--- src/rtl/diag_log_arbiter.sv ---
`default_nettype none
// +--------------------------------------------------------------------------+
// | diag_log_arbiter : round-robin arbiter funnelling per-requester          |
// |                    diagnostic samples into one shared I2C logger.         |
// | Revision 1.0                                                              |
// +--------------------------------------------------------------------------+
module diag_log_arbiter #(
  parameter int N_REQ    = 4,
  parameter int PAGE_W   = 8,
  parameter int VAL_W    = 16,
  parameter int BUSY_TMO = 8
) (
  input  logic                    clk,
  input  logic                    reset,
  input  logic [N_REQ-1:0]        req_new,
  input  logic [N_REQ*PAGE_W-1:0] req_page,
  input  logic [N_REQ*VAL_W-1:0]  req_value,
  input  logic                    i2c_busy,
  output logic                    log_new,
  output logic [PAGE_W-1:0]       log_page,
  output logic [VAL_W-1:0]        log_value,
  output logic [2:0]              log_src,
  output logic [N_REQ-1:0]        pending,
  output logic [15:0]             drop_cnt,
  output logic [15:0]             tmo_cnt
);

  localparam int TMO_W = (BUSY_TMO > 1) ? $clog2(BUSY_TMO) : 1;

  localparam logic [1:0] ST_IDLE    = 2'd0;
  localparam logic [1:0] ST_WAIT_HI = 2'd1;
  localparam logic [1:0] ST_WAIT_LO = 2'd2;

  logic [1:0]        state_q,     state_d;
  logic [2:0]        rr_ptr_q,    rr_ptr_d;
  logic [TMO_W-1:0]  timer_q,     timer_d;
  logic              log_new_q,   log_new_d;
  logic [PAGE_W-1:0] log_page_q,  log_page_d;
  logic [VAL_W-1:0]  log_value_q, log_value_d;
  logic [2:0]        log_src_q,   log_src_d;
  logic [N_REQ-1:0]  pending_q,   pending_d;
  logic [15:0]       drop_cnt_q,  drop_cnt_d;
  logic [15:0]       tmo_cnt_q,   tmo_cnt_d;
  logic [PAGE_W-1:0] page_q  [N_REQ];
  logic [PAGE_W-1:0] page_d  [N_REQ];
  logic [VAL_W-1:0]  value_q [N_REQ];
  logic [VAL_W-1:0]  value_d [N_REQ];

  logic [N_REQ-1:0]  win_oh;
  logic [2:0]        win_idx;
  logic              win_found;
  logic [3:0]        cand;
  logic              grant;
  logic              tmo_hit;
  logic [3:0]        drop_inc;
  logic [16:0]       drop_sum;
  logic [PAGE_W-1:0] sel_page;
  logic [VAL_W-1:0]  sel_value;

  // Round-robin search: first pending slot at or above rr_ptr_q, wrapping.
  always_comb begin
    win_oh    = '0;
    win_idx   = '0;
    win_found = 1'b0;
    cand      = '0;
    for (int k = 0; k < N_REQ; k++) begin
      cand = {1'b0, rr_ptr_q} + 4'(k);
      if (cand >= 4'(N_REQ)) begin
        cand = cand - 4'(N_REQ);
      end
      for (int i = 0; i < N_REQ; i++) begin
        if (!win_found && (cand == 4'(i)) && pending_q[i]) begin
          win_found = 1'b1;
          win_oh[i] = 1'b1;
          win_idx   = 3'(i);
        end
      end
    end
  end

  always_comb begin
    sel_page  = '0;
    sel_value = '0;
    for (int i = 0; i < N_REQ; i++) begin
      if (win_oh[i]) begin
        sel_page  = page_q[i];
        sel_value = value_q[i];
      end
    end
  end

  always_comb begin
    state_d     = state_q;
    rr_ptr_d    = rr_ptr_q;
    timer_d     = timer_q;
    log_new_d   = 1'b0;
    log_page_d  = log_page_q;
    log_value_d = log_value_q;
    log_src_d   = log_src_q;
    grant       = 1'b0;
    tmo_hit     = 1'b0;

    case (state_q)
      ST_IDLE: begin
        if (win_found && !i2c_busy) begin
          grant       = 1'b1;
          log_new_d   = 1'b1;
          log_page_d  = sel_page;
          log_value_d = sel_value;
          log_src_d   = win_idx;
          rr_ptr_d    = (win_idx == 3'(N_REQ - 1)) ? 3'd0 : win_idx + 3'd1;
          timer_d     = '0;
          state_d     = ST_WAIT_HI;
        end
      end
      ST_WAIT_HI: begin
        if (i2c_busy) begin
          state_d = ST_WAIT_LO;
        end else if (timer_q == TMO_W'(BUSY_TMO - 1)) begin
          tmo_hit = 1'b1;
          state_d = ST_IDLE;
        end else begin
          timer_d = timer_q + 1'b1;
        end
      end
      ST_WAIT_LO: begin
        if (!i2c_busy) begin
          state_d = ST_IDLE;
        end
      end
      default: state_d = ST_IDLE;
    endcase
  end

  // A strobe on the slot being granted this cycle refills it without a drop:
  // the grant already took the old contents.
  always_comb begin
    pending_d = pending_q;
    page_d    = page_q;
    value_d   = value_q;
    drop_inc  = '0;
    for (int i = 0; i < N_REQ; i++) begin
      if (req_new[i]) begin
        page_d[i]    = req_page[i*PAGE_W +: PAGE_W];
        value_d[i]   = req_value[i*VAL_W +: VAL_W];
        pending_d[i] = 1'b1;
        if (pending_q[i] && !(grant && win_oh[i])) begin
          drop_inc = drop_inc + 4'd1;
        end
      end else if (grant && win_oh[i]) begin
        pending_d[i] = 1'b0;
      end
    end
  end

  always_comb begin
    drop_sum   = {1'b0, drop_cnt_q} + 17'(drop_inc);
    drop_cnt_d = drop_sum[16] ? 16'hFFFF : drop_sum[15:0];
    tmo_cnt_d  = (tmo_hit && (tmo_cnt_q != 16'hFFFF)) ? tmo_cnt_q + 16'd1 : tmo_cnt_q;
  end

  always_ff @(posedge clk) begin
    if (reset) begin
      state_q     <= ST_IDLE;
      rr_ptr_q    <= '0;
      timer_q     <= '0;
      log_new_q   <= 1'b0;
      log_page_q  <= '0;
      log_value_q <= '0;
      log_src_q   <= '0;
      pending_q   <= '0;
      drop_cnt_q  <= '0;
      tmo_cnt_q   <= '0;
      page_q      <= '{default: '0};
      value_q     <= '{default: '0};
    end else begin
      state_q     <= state_d;
      rr_ptr_q    <= rr_ptr_d;
      timer_q     <= timer_d;
      log_new_q   <= log_new_d;
      log_page_q  <= log_page_d;
      log_value_q <= log_value_d;
      log_src_q   <= log_src_d;
      pending_q   <= pending_d;
      drop_cnt_q  <= drop_cnt_d;
      tmo_cnt_q   <= tmo_cnt_d;
      page_q      <= page_d;
      value_q     <= value_d;
    end
  end

  assign log_new   = log_new_q;
  assign log_page  = log_page_q;
  assign log_value = log_value_q;
  assign log_src   = log_src_q;
  assign pending   = pending_q;
  assign drop_cnt  = drop_cnt_q;
  assign tmo_cnt   = tmo_cnt_q;

endmodule
`default_nettype wire
--- config.mk ---
export PLATFORM = asap7
export DESIGN_NAME = diag_log_arbiter
export DESIGN_NICKNAME = d
export VERILOG_FILES = /design/src/rtl/diag_log_arbiter.sv
export SDC_FILE = /design/constraint.sdc
export NUM_CORES = 1
export LEC_CHECK = 0
export ABC_CLOCK_PERIOD_IN_PS = 630
export BUFFER_PORTS_ARGS = -buffer_cell BUFx2_ASAP7_75t_R
export CELL_PAD_IN_SITES_DETAIL_PLACEMENT = 1
export CELL_PAD_IN_SITES_GLOBAL_PLACEMENT = 2
export CORE_ASPECT_RATIO = 1.2
export CORE_MARGIN = 1
export CORE_UTILIZATION = 30
export CORNER = TC
export DETAILED_ROUTE_END_ITERATION = 10
export PLACE_DENSITY_LB_ADDON = 0.1
export SLEW_MARGIN = 5
export SYNTH_ARGS = -nofsm -noshare
export SYNTH_HDL_FRONTEND = slang
export SYNTH_SLANG_ARGS = --single-unit
--- constraint.sdc ---
# times in ps, capacitances in fF
create_clock -name clk -period 630 [get_ports clk]
set_input_delay 94.5 -clock clk [delete_from_list [all_inputs] [get_ports clk]]
set_output_delay 94.5 -clock clk [all_outputs]
set_load 5 [all_outputs]
Word level (Yosys, flattened, before mapping)

Cells that the tools add are included.
Widths: inputs -> output; s select.

Logic and storage cells: 225
Flip-flop bits (word level): 168

$add $sub $neg: 14
Order comparisons: 4
Reduce and logical (&&, ||, !) cells: 74
Muxes and demuxes: 90
Eq/ne operators: 22

Operators with widths:

| cell                  | count |
|---|---|
| $mux 16               | 5 |
| $mux 3                | 18 |
| $mux 1                | 47 |
| $logic_and 1x1->1     | 41 |
| $mux 4                | 10 |
| $eq 4x2->1 const B    | 8 |
| $mux 8                | 4 |
| $logic_not 1->1       | 20 |
| $add 16x4->17         | 1 |
| $add 16x1->16 const B | 1 |
| $eq 4x1->1 const B    | 4 |
| $logic_not 4->1       | 4 |
| $ne 16x16->1 const B  | 1 |
| $add 4x1->4 const B   | 3 |
| $ge 4x3->1 const B    | 3 |
| $sub 4x3->4 const B   | 3 |
| $reduce_bool 2->1     | 5 |
| $add 3x2->4 const B   | 2 |
| $mux 2                | 4 |
| $ne 2x2->1 const B    | 4 |
| $add 3x1->3 const B   | 2 |
| $pmux 2 s3            | 1 |
| $pmux 3 s2            | 1 |
| $add 3x1->4 const B   | 1 |
| other kinds (11)      | 11 |

Logic depth before layout (Yosys ltp)

Depth in word-level cells: 84
Gate-level depth with buffers: 21
Gate-level depth less buffers: 17

Least setup slack after synthesis

Ideal clock, no wire load.

Kind: flip-flop to flip-flop
Start point: register pending_q[1] (netlist: pending[1])
End point: register drop_cnt_q[14] (netlist: drop_cnt[14])
Data required time: 608.5 ps
Setup slack: -27.6 ps
Stages on the path, launching flop included: 19
Path buffers: 2
Data arrival time: 636.1 ps
Setup time: 21.5 ps
Cells stage by stage: DFFHQNx1 -> INVx1 -> OR3x1 -> AO32x1 -> BUFx2 -> BUFx2 -> NOR2x1 -> AOI21x1 -> AND2x2 -> FAx1 -> INVx1 -> AND3x1 -> OA21x2 -> XNOR2x2 -> FAx1 -> MAJx2 -> OR4x1 -> XNOR2x2 -> AOI21x1

Longest elaborated chain between the ends: 77

RTL lines:

| item                           | RTL line | text |
|---|---|---|
| start: declaration             | 41       | `logic [N_REQ-1:0] pending_q, pending_d;` |
| start signal: assignment       | 184      | `pending_q <= pending_d;` |
| $logic_and 1x1->1              | 72       | `if (!win_found && (cand == 4'(i)) && pending_q[i]) begin` |
| $mux 1                         | 72       |  |
| $logic_not 1->1                | 72       |  |
| $logic_and 1x1->1 (2 in a row) | 72       |  |
| $mux 1                         | 72       |  |
| $logic_not 1->1                | 72       |  |
| $logic_and 1x1->1 (2 in a row) | 72       |  |
| $mux 1                         | 72       |  |
| [... 59 more ...]              | n/a      |  |
| $add 4x1->4                    | 148      | `drop_inc = drop_inc + 4'd1;` |
| $mux 4                         | 147      | `if (pending_q[i] && !(grant && win_oh[i])) begin` |
| $mux 4                         | 143      | `if (req_new[i]) begin` |
| $add 4x1->4                    | 148      |  |
| $mux 4                         | 147      |  |
| $mux 4 (*)                     | 143      |  |
| $add 16x4->17 (*)              | 157      | `drop_sum = {1'b0, drop_cnt_q} + 17'(drop_inc);` |
| $mux 16 (*)                    | 158      | `drop_cnt_d = drop_sum[16] ? 16'hFFFF : drop_sum[15:0];` |
| end signal: assignment         | 185      | `drop_cnt_q <= drop_cnt_d;` |
| end: declaration               | 42       | `logic [15:0] drop_cnt_q, drop_cnt_d;` |

Every way passes the cells marked *; elsewhere a longest branch is shown, timed or not.
A chain may end at the register's enable or synchronous reset.

Final worst setup path

Start point: register pending_q[2] (netlist: pending[2])
End point: register drop_cnt_q[1] (netlist: drop_cnt[1])

Longest elaborated chain between the ends: 73

RTL lines:

| item                           | RTL line |
|---|---|
| $logic_and 1x1->1              | 72 |
| $mux 1                         | 72 |
| $logic_not 1->1                | 72 |
| $logic_and 1x1->1 (2 in a row) | 72 |
| $mux 1                         | 72 |
| $logic_not 1->1                | 72 |
| $logic_and 1x1->1 (2 in a row) | 72 |
| $mux 1                         | 72 |
| [... 55 more ...]              | n/a |
| $add 4x1->4                    | 148 |
| $mux 4                         | 147 |
| $mux 4                         | 143 |
| $add 4x1->4                    | 148 |
| $mux 4                         | 147 |
| $mux 4 (*)                     | 143 |
| $add 16x4->17 (*)              | 157 |
| $mux 16 (*)                    | 158 |

Marked as above.

==> summary.txt <==
Post-CTS Hold Fix Bufs: 0
number of port buffers: 165
most used cell, CP: OA21x2
max-slew violations: 0
Syn Std Cell Area: 110 um2
final instance area: 128 um2
drt via density: 6.95
wire length per cell: 2.46 um
Largest delay share family, worst path: simple AND/OR/NAND/NOR gates
worst-path fanout max: 13
unrepaired setup endpoints after global routing: no
Initial Utilization: 30.4%
Net Switching: 217 uW
max cap viols: 0
multi-input logic area: 53.4 um2
worst r2r src: pending[2]
status: completed
worst reg2reg path endpoint: drop_cnt[1]
Combinational Power Share: 18.9%
clock latency on the worst-skew pair: 87 ps
post-route DRC violation count: 0
Hold Path Stages: 2
largest net degree at the start of global routing: 100
clk sinks: 166
Total Power: 776 uW
vias in the first global route: 7480
Area growth syn-to-layout: 15.9%
CP bufs+invs: 2
Async SR Flop Fraction: 0%
arrival time worst endpoint: 666 ps
switching share of power: 28.0%
Yosys cell types: 36
hold endpoint: state_q[1]
worst-margin pin slew: 248 ps
Synth top area share: 43.9%
Hold Startpoint: i2c_busy
final-stage net count: 1060
share of cells above drive strength 1: 42.7%
Gate Count Post-Synth: 826
FP Rows: 77
final hold violation count: 0
Final Cycle Share: 95.1%
prevailing post-synth register cell: DFFHQNx1
Seq pwr share: 45.1%
HPWL Detailed: 1.94 mm
power per standard cell area: 6060 mW/mm2
GRT Total Usage: 7.50%
final wirelength: 2.76 mm
area leader, netlist: DFFHQNx1
Setup crit end kind: register
n_diodes: 0
CP max stage cell: FAx1
Tmin final: 599 ps
Crit. Startpoint: pending[2]
Setup WS post-layout: 30.9 ps
post-synthesis sequential area ratio: 43.9%
final setup TNS: 0 ps
FF-to-FF setup slack: 31 ps
HP Class: in2reg
clock-pin slew of the registers on the worst-case setup and hold paths: 17 ps
core area: 363 um2
CTS root buffer: BUFx4
critical-path cell list: INVx3 -> OA211x2 -> OR3x1 -> NOR2x1 -> AOI21x1 -> AND2x2 -> FAx1 -> INVx1 -> AND3x1 -> OA21x2 -> OA21x2 -> OA21x2 -> NAND2x2 -> OR4x2 -> AOI21x1
max_slew headroom: 22.5%
max incr delay on CP: 85 ps
Die X: 19.5 um
vias after detailed routing: 7788
synth cell count leaders: 166 x DFFHQNx1, 116 x NAND2x1, 100 x OA211x2, 76 x INVx1
GP Congestion: 0.531
post-synthesis average cell area: 0.134 um2
count leader, synth: DFFHQNx1
CP startpoint kind: register
Final setup violation count: 0
drt first-iter violations: 150
Max Freq: 1.67 GHz
DP Worst Slack: 14.7 ps
Filler cells: 2127
static leakage: 0.110 uW
CTS H-tree depth: 4
peak supply drop: 1.52 mV
Clock power frac: 36.0%
drt first pass iters: 4
global route overflow: 0
first-pass GRT wire length: 4.18 mm
Cell Area, Placed: 123 um2
cts bufs inserted: 17
Ports: 167
Max Clock Skew: 5.91 ps
Die Ht: 23.0 um
worst path required time: 697 ps
Die Footprint: 449 um2
largest cells by area after synthesis: DFFHQNx1 44%, OA211x2 11%, NAND2x1 9.2%
critical path class: reg2reg
Worst R2R Path Depth: 15
syn_nets: 931
Warnings, synthesis: 1
Post-DRT Antenna Nets: 0
Fin Hold WS: 30.3 ps
Int Power: 559 uW
maximum clock path buffer count: 2
CTS tree: built
Yosys reg bits: 166
FF+latch area: 48.4 um2
-- how the worst max path moves through the flow --
| stage | slack [ps] | cells past startpoint | end |
|---|---|---|---|
| after global routing | 4 | 15 | drop_cnt[1] |
| after global placement | 17 | 15 | drop_cnt[1] |
| after floorplan | 0.6 | 20 | drop_cnt[1] |
| final | 31 | 15 | drop_cnt[1] |
| after CTS | 6 | 15 | drop_cnt[1] |
| after detailed placement | 15 | 15 | drop_cnt[1] |
-- per-stage QoR --
step	utilization, %	std cells
6_report	35.3	1121
5_1_grt	35.3	1121
4_1_cts	35.3	1120
3_5_place_dp	33.8	1089
3_3_place_gp	33.8	1089
2_1_floorplan	-	826
-- layout by cell type, fill, tap and decap left out, drive strengths merged, types with 9 or more instances in the layout --
master / n
AND2: 9
AND3: 20
AO21: 31
AO221: 24
AOI21: 20
BUF: 198
DFFHQN: 166
INV: 85
NAND2: 117
NOR2: 38
OA21: 60
OA211: 100
OR2: 9
OR3: 44
OR4: 9
XNOR2: 13
-- logic make-up after synthesis --
family	synth area share, %
compound gates	25.1
xor+xnor	2.18
fa+ha+maj	0.489
buf+inv	7.74
flops	43.9
other cells	0.0396
simple gates	20.6
-- sequential cells by signal, summed over array words and instances, names as in the netlist --
name / cells
log_value: 16
pending: 4
page_q: 32
value_q: 64
timer_q: 3
drop_cnt: 16
rr_ptr_q: 2
log_src: 2
tmo_cnt: 16
log_page: 8
log_new: 1
state_q: 2
-- power groups by stage --
stage	sequential [uW]	combinational (uW)	clock, uW
6_report	350	146	279
5_1_grt	351	155	293
4_1_cts	350	148	285
3_5_place_dp	361	148	0
3_3_place_gp	361	148	0
2_1_floorplan	358	120	0
-- per-layer routing --
metal	vias to the layer above	GRT usage, %	wire length [um]
M7	-	0	0
M6	0	0	0
M5	0	2.40	84
M4	85	2.87	166
M3	292	14.2	1270
M2	4311	17.4	1240
M1	3100	-	-
-- what timing repair did --
item	in CTS	in global routing
setup endpoints to repair	0	13
endpoints found under the hold margin	0	0
resized for setup	0	1
setup buffers	0	1
-- layout make-up --
| type | instances | share of cell area [%] |
|---|---|---|
| Multi-Input combinational cell | 517 | 41.7 |
| Sequential cell | 166 | 37.8 |
| Timing Repair Buffer | 175 | 10.1 |
| Tap cell | 154 | 3.51 |
| Clock buffer | 23 | 3.50 |
| Inverter | 77 | 2.75 |
| Clock inverter | 8 | 0.581 |
| Tie cell | 1 | 0.0342 |
(Power assumes the default switching activity.)
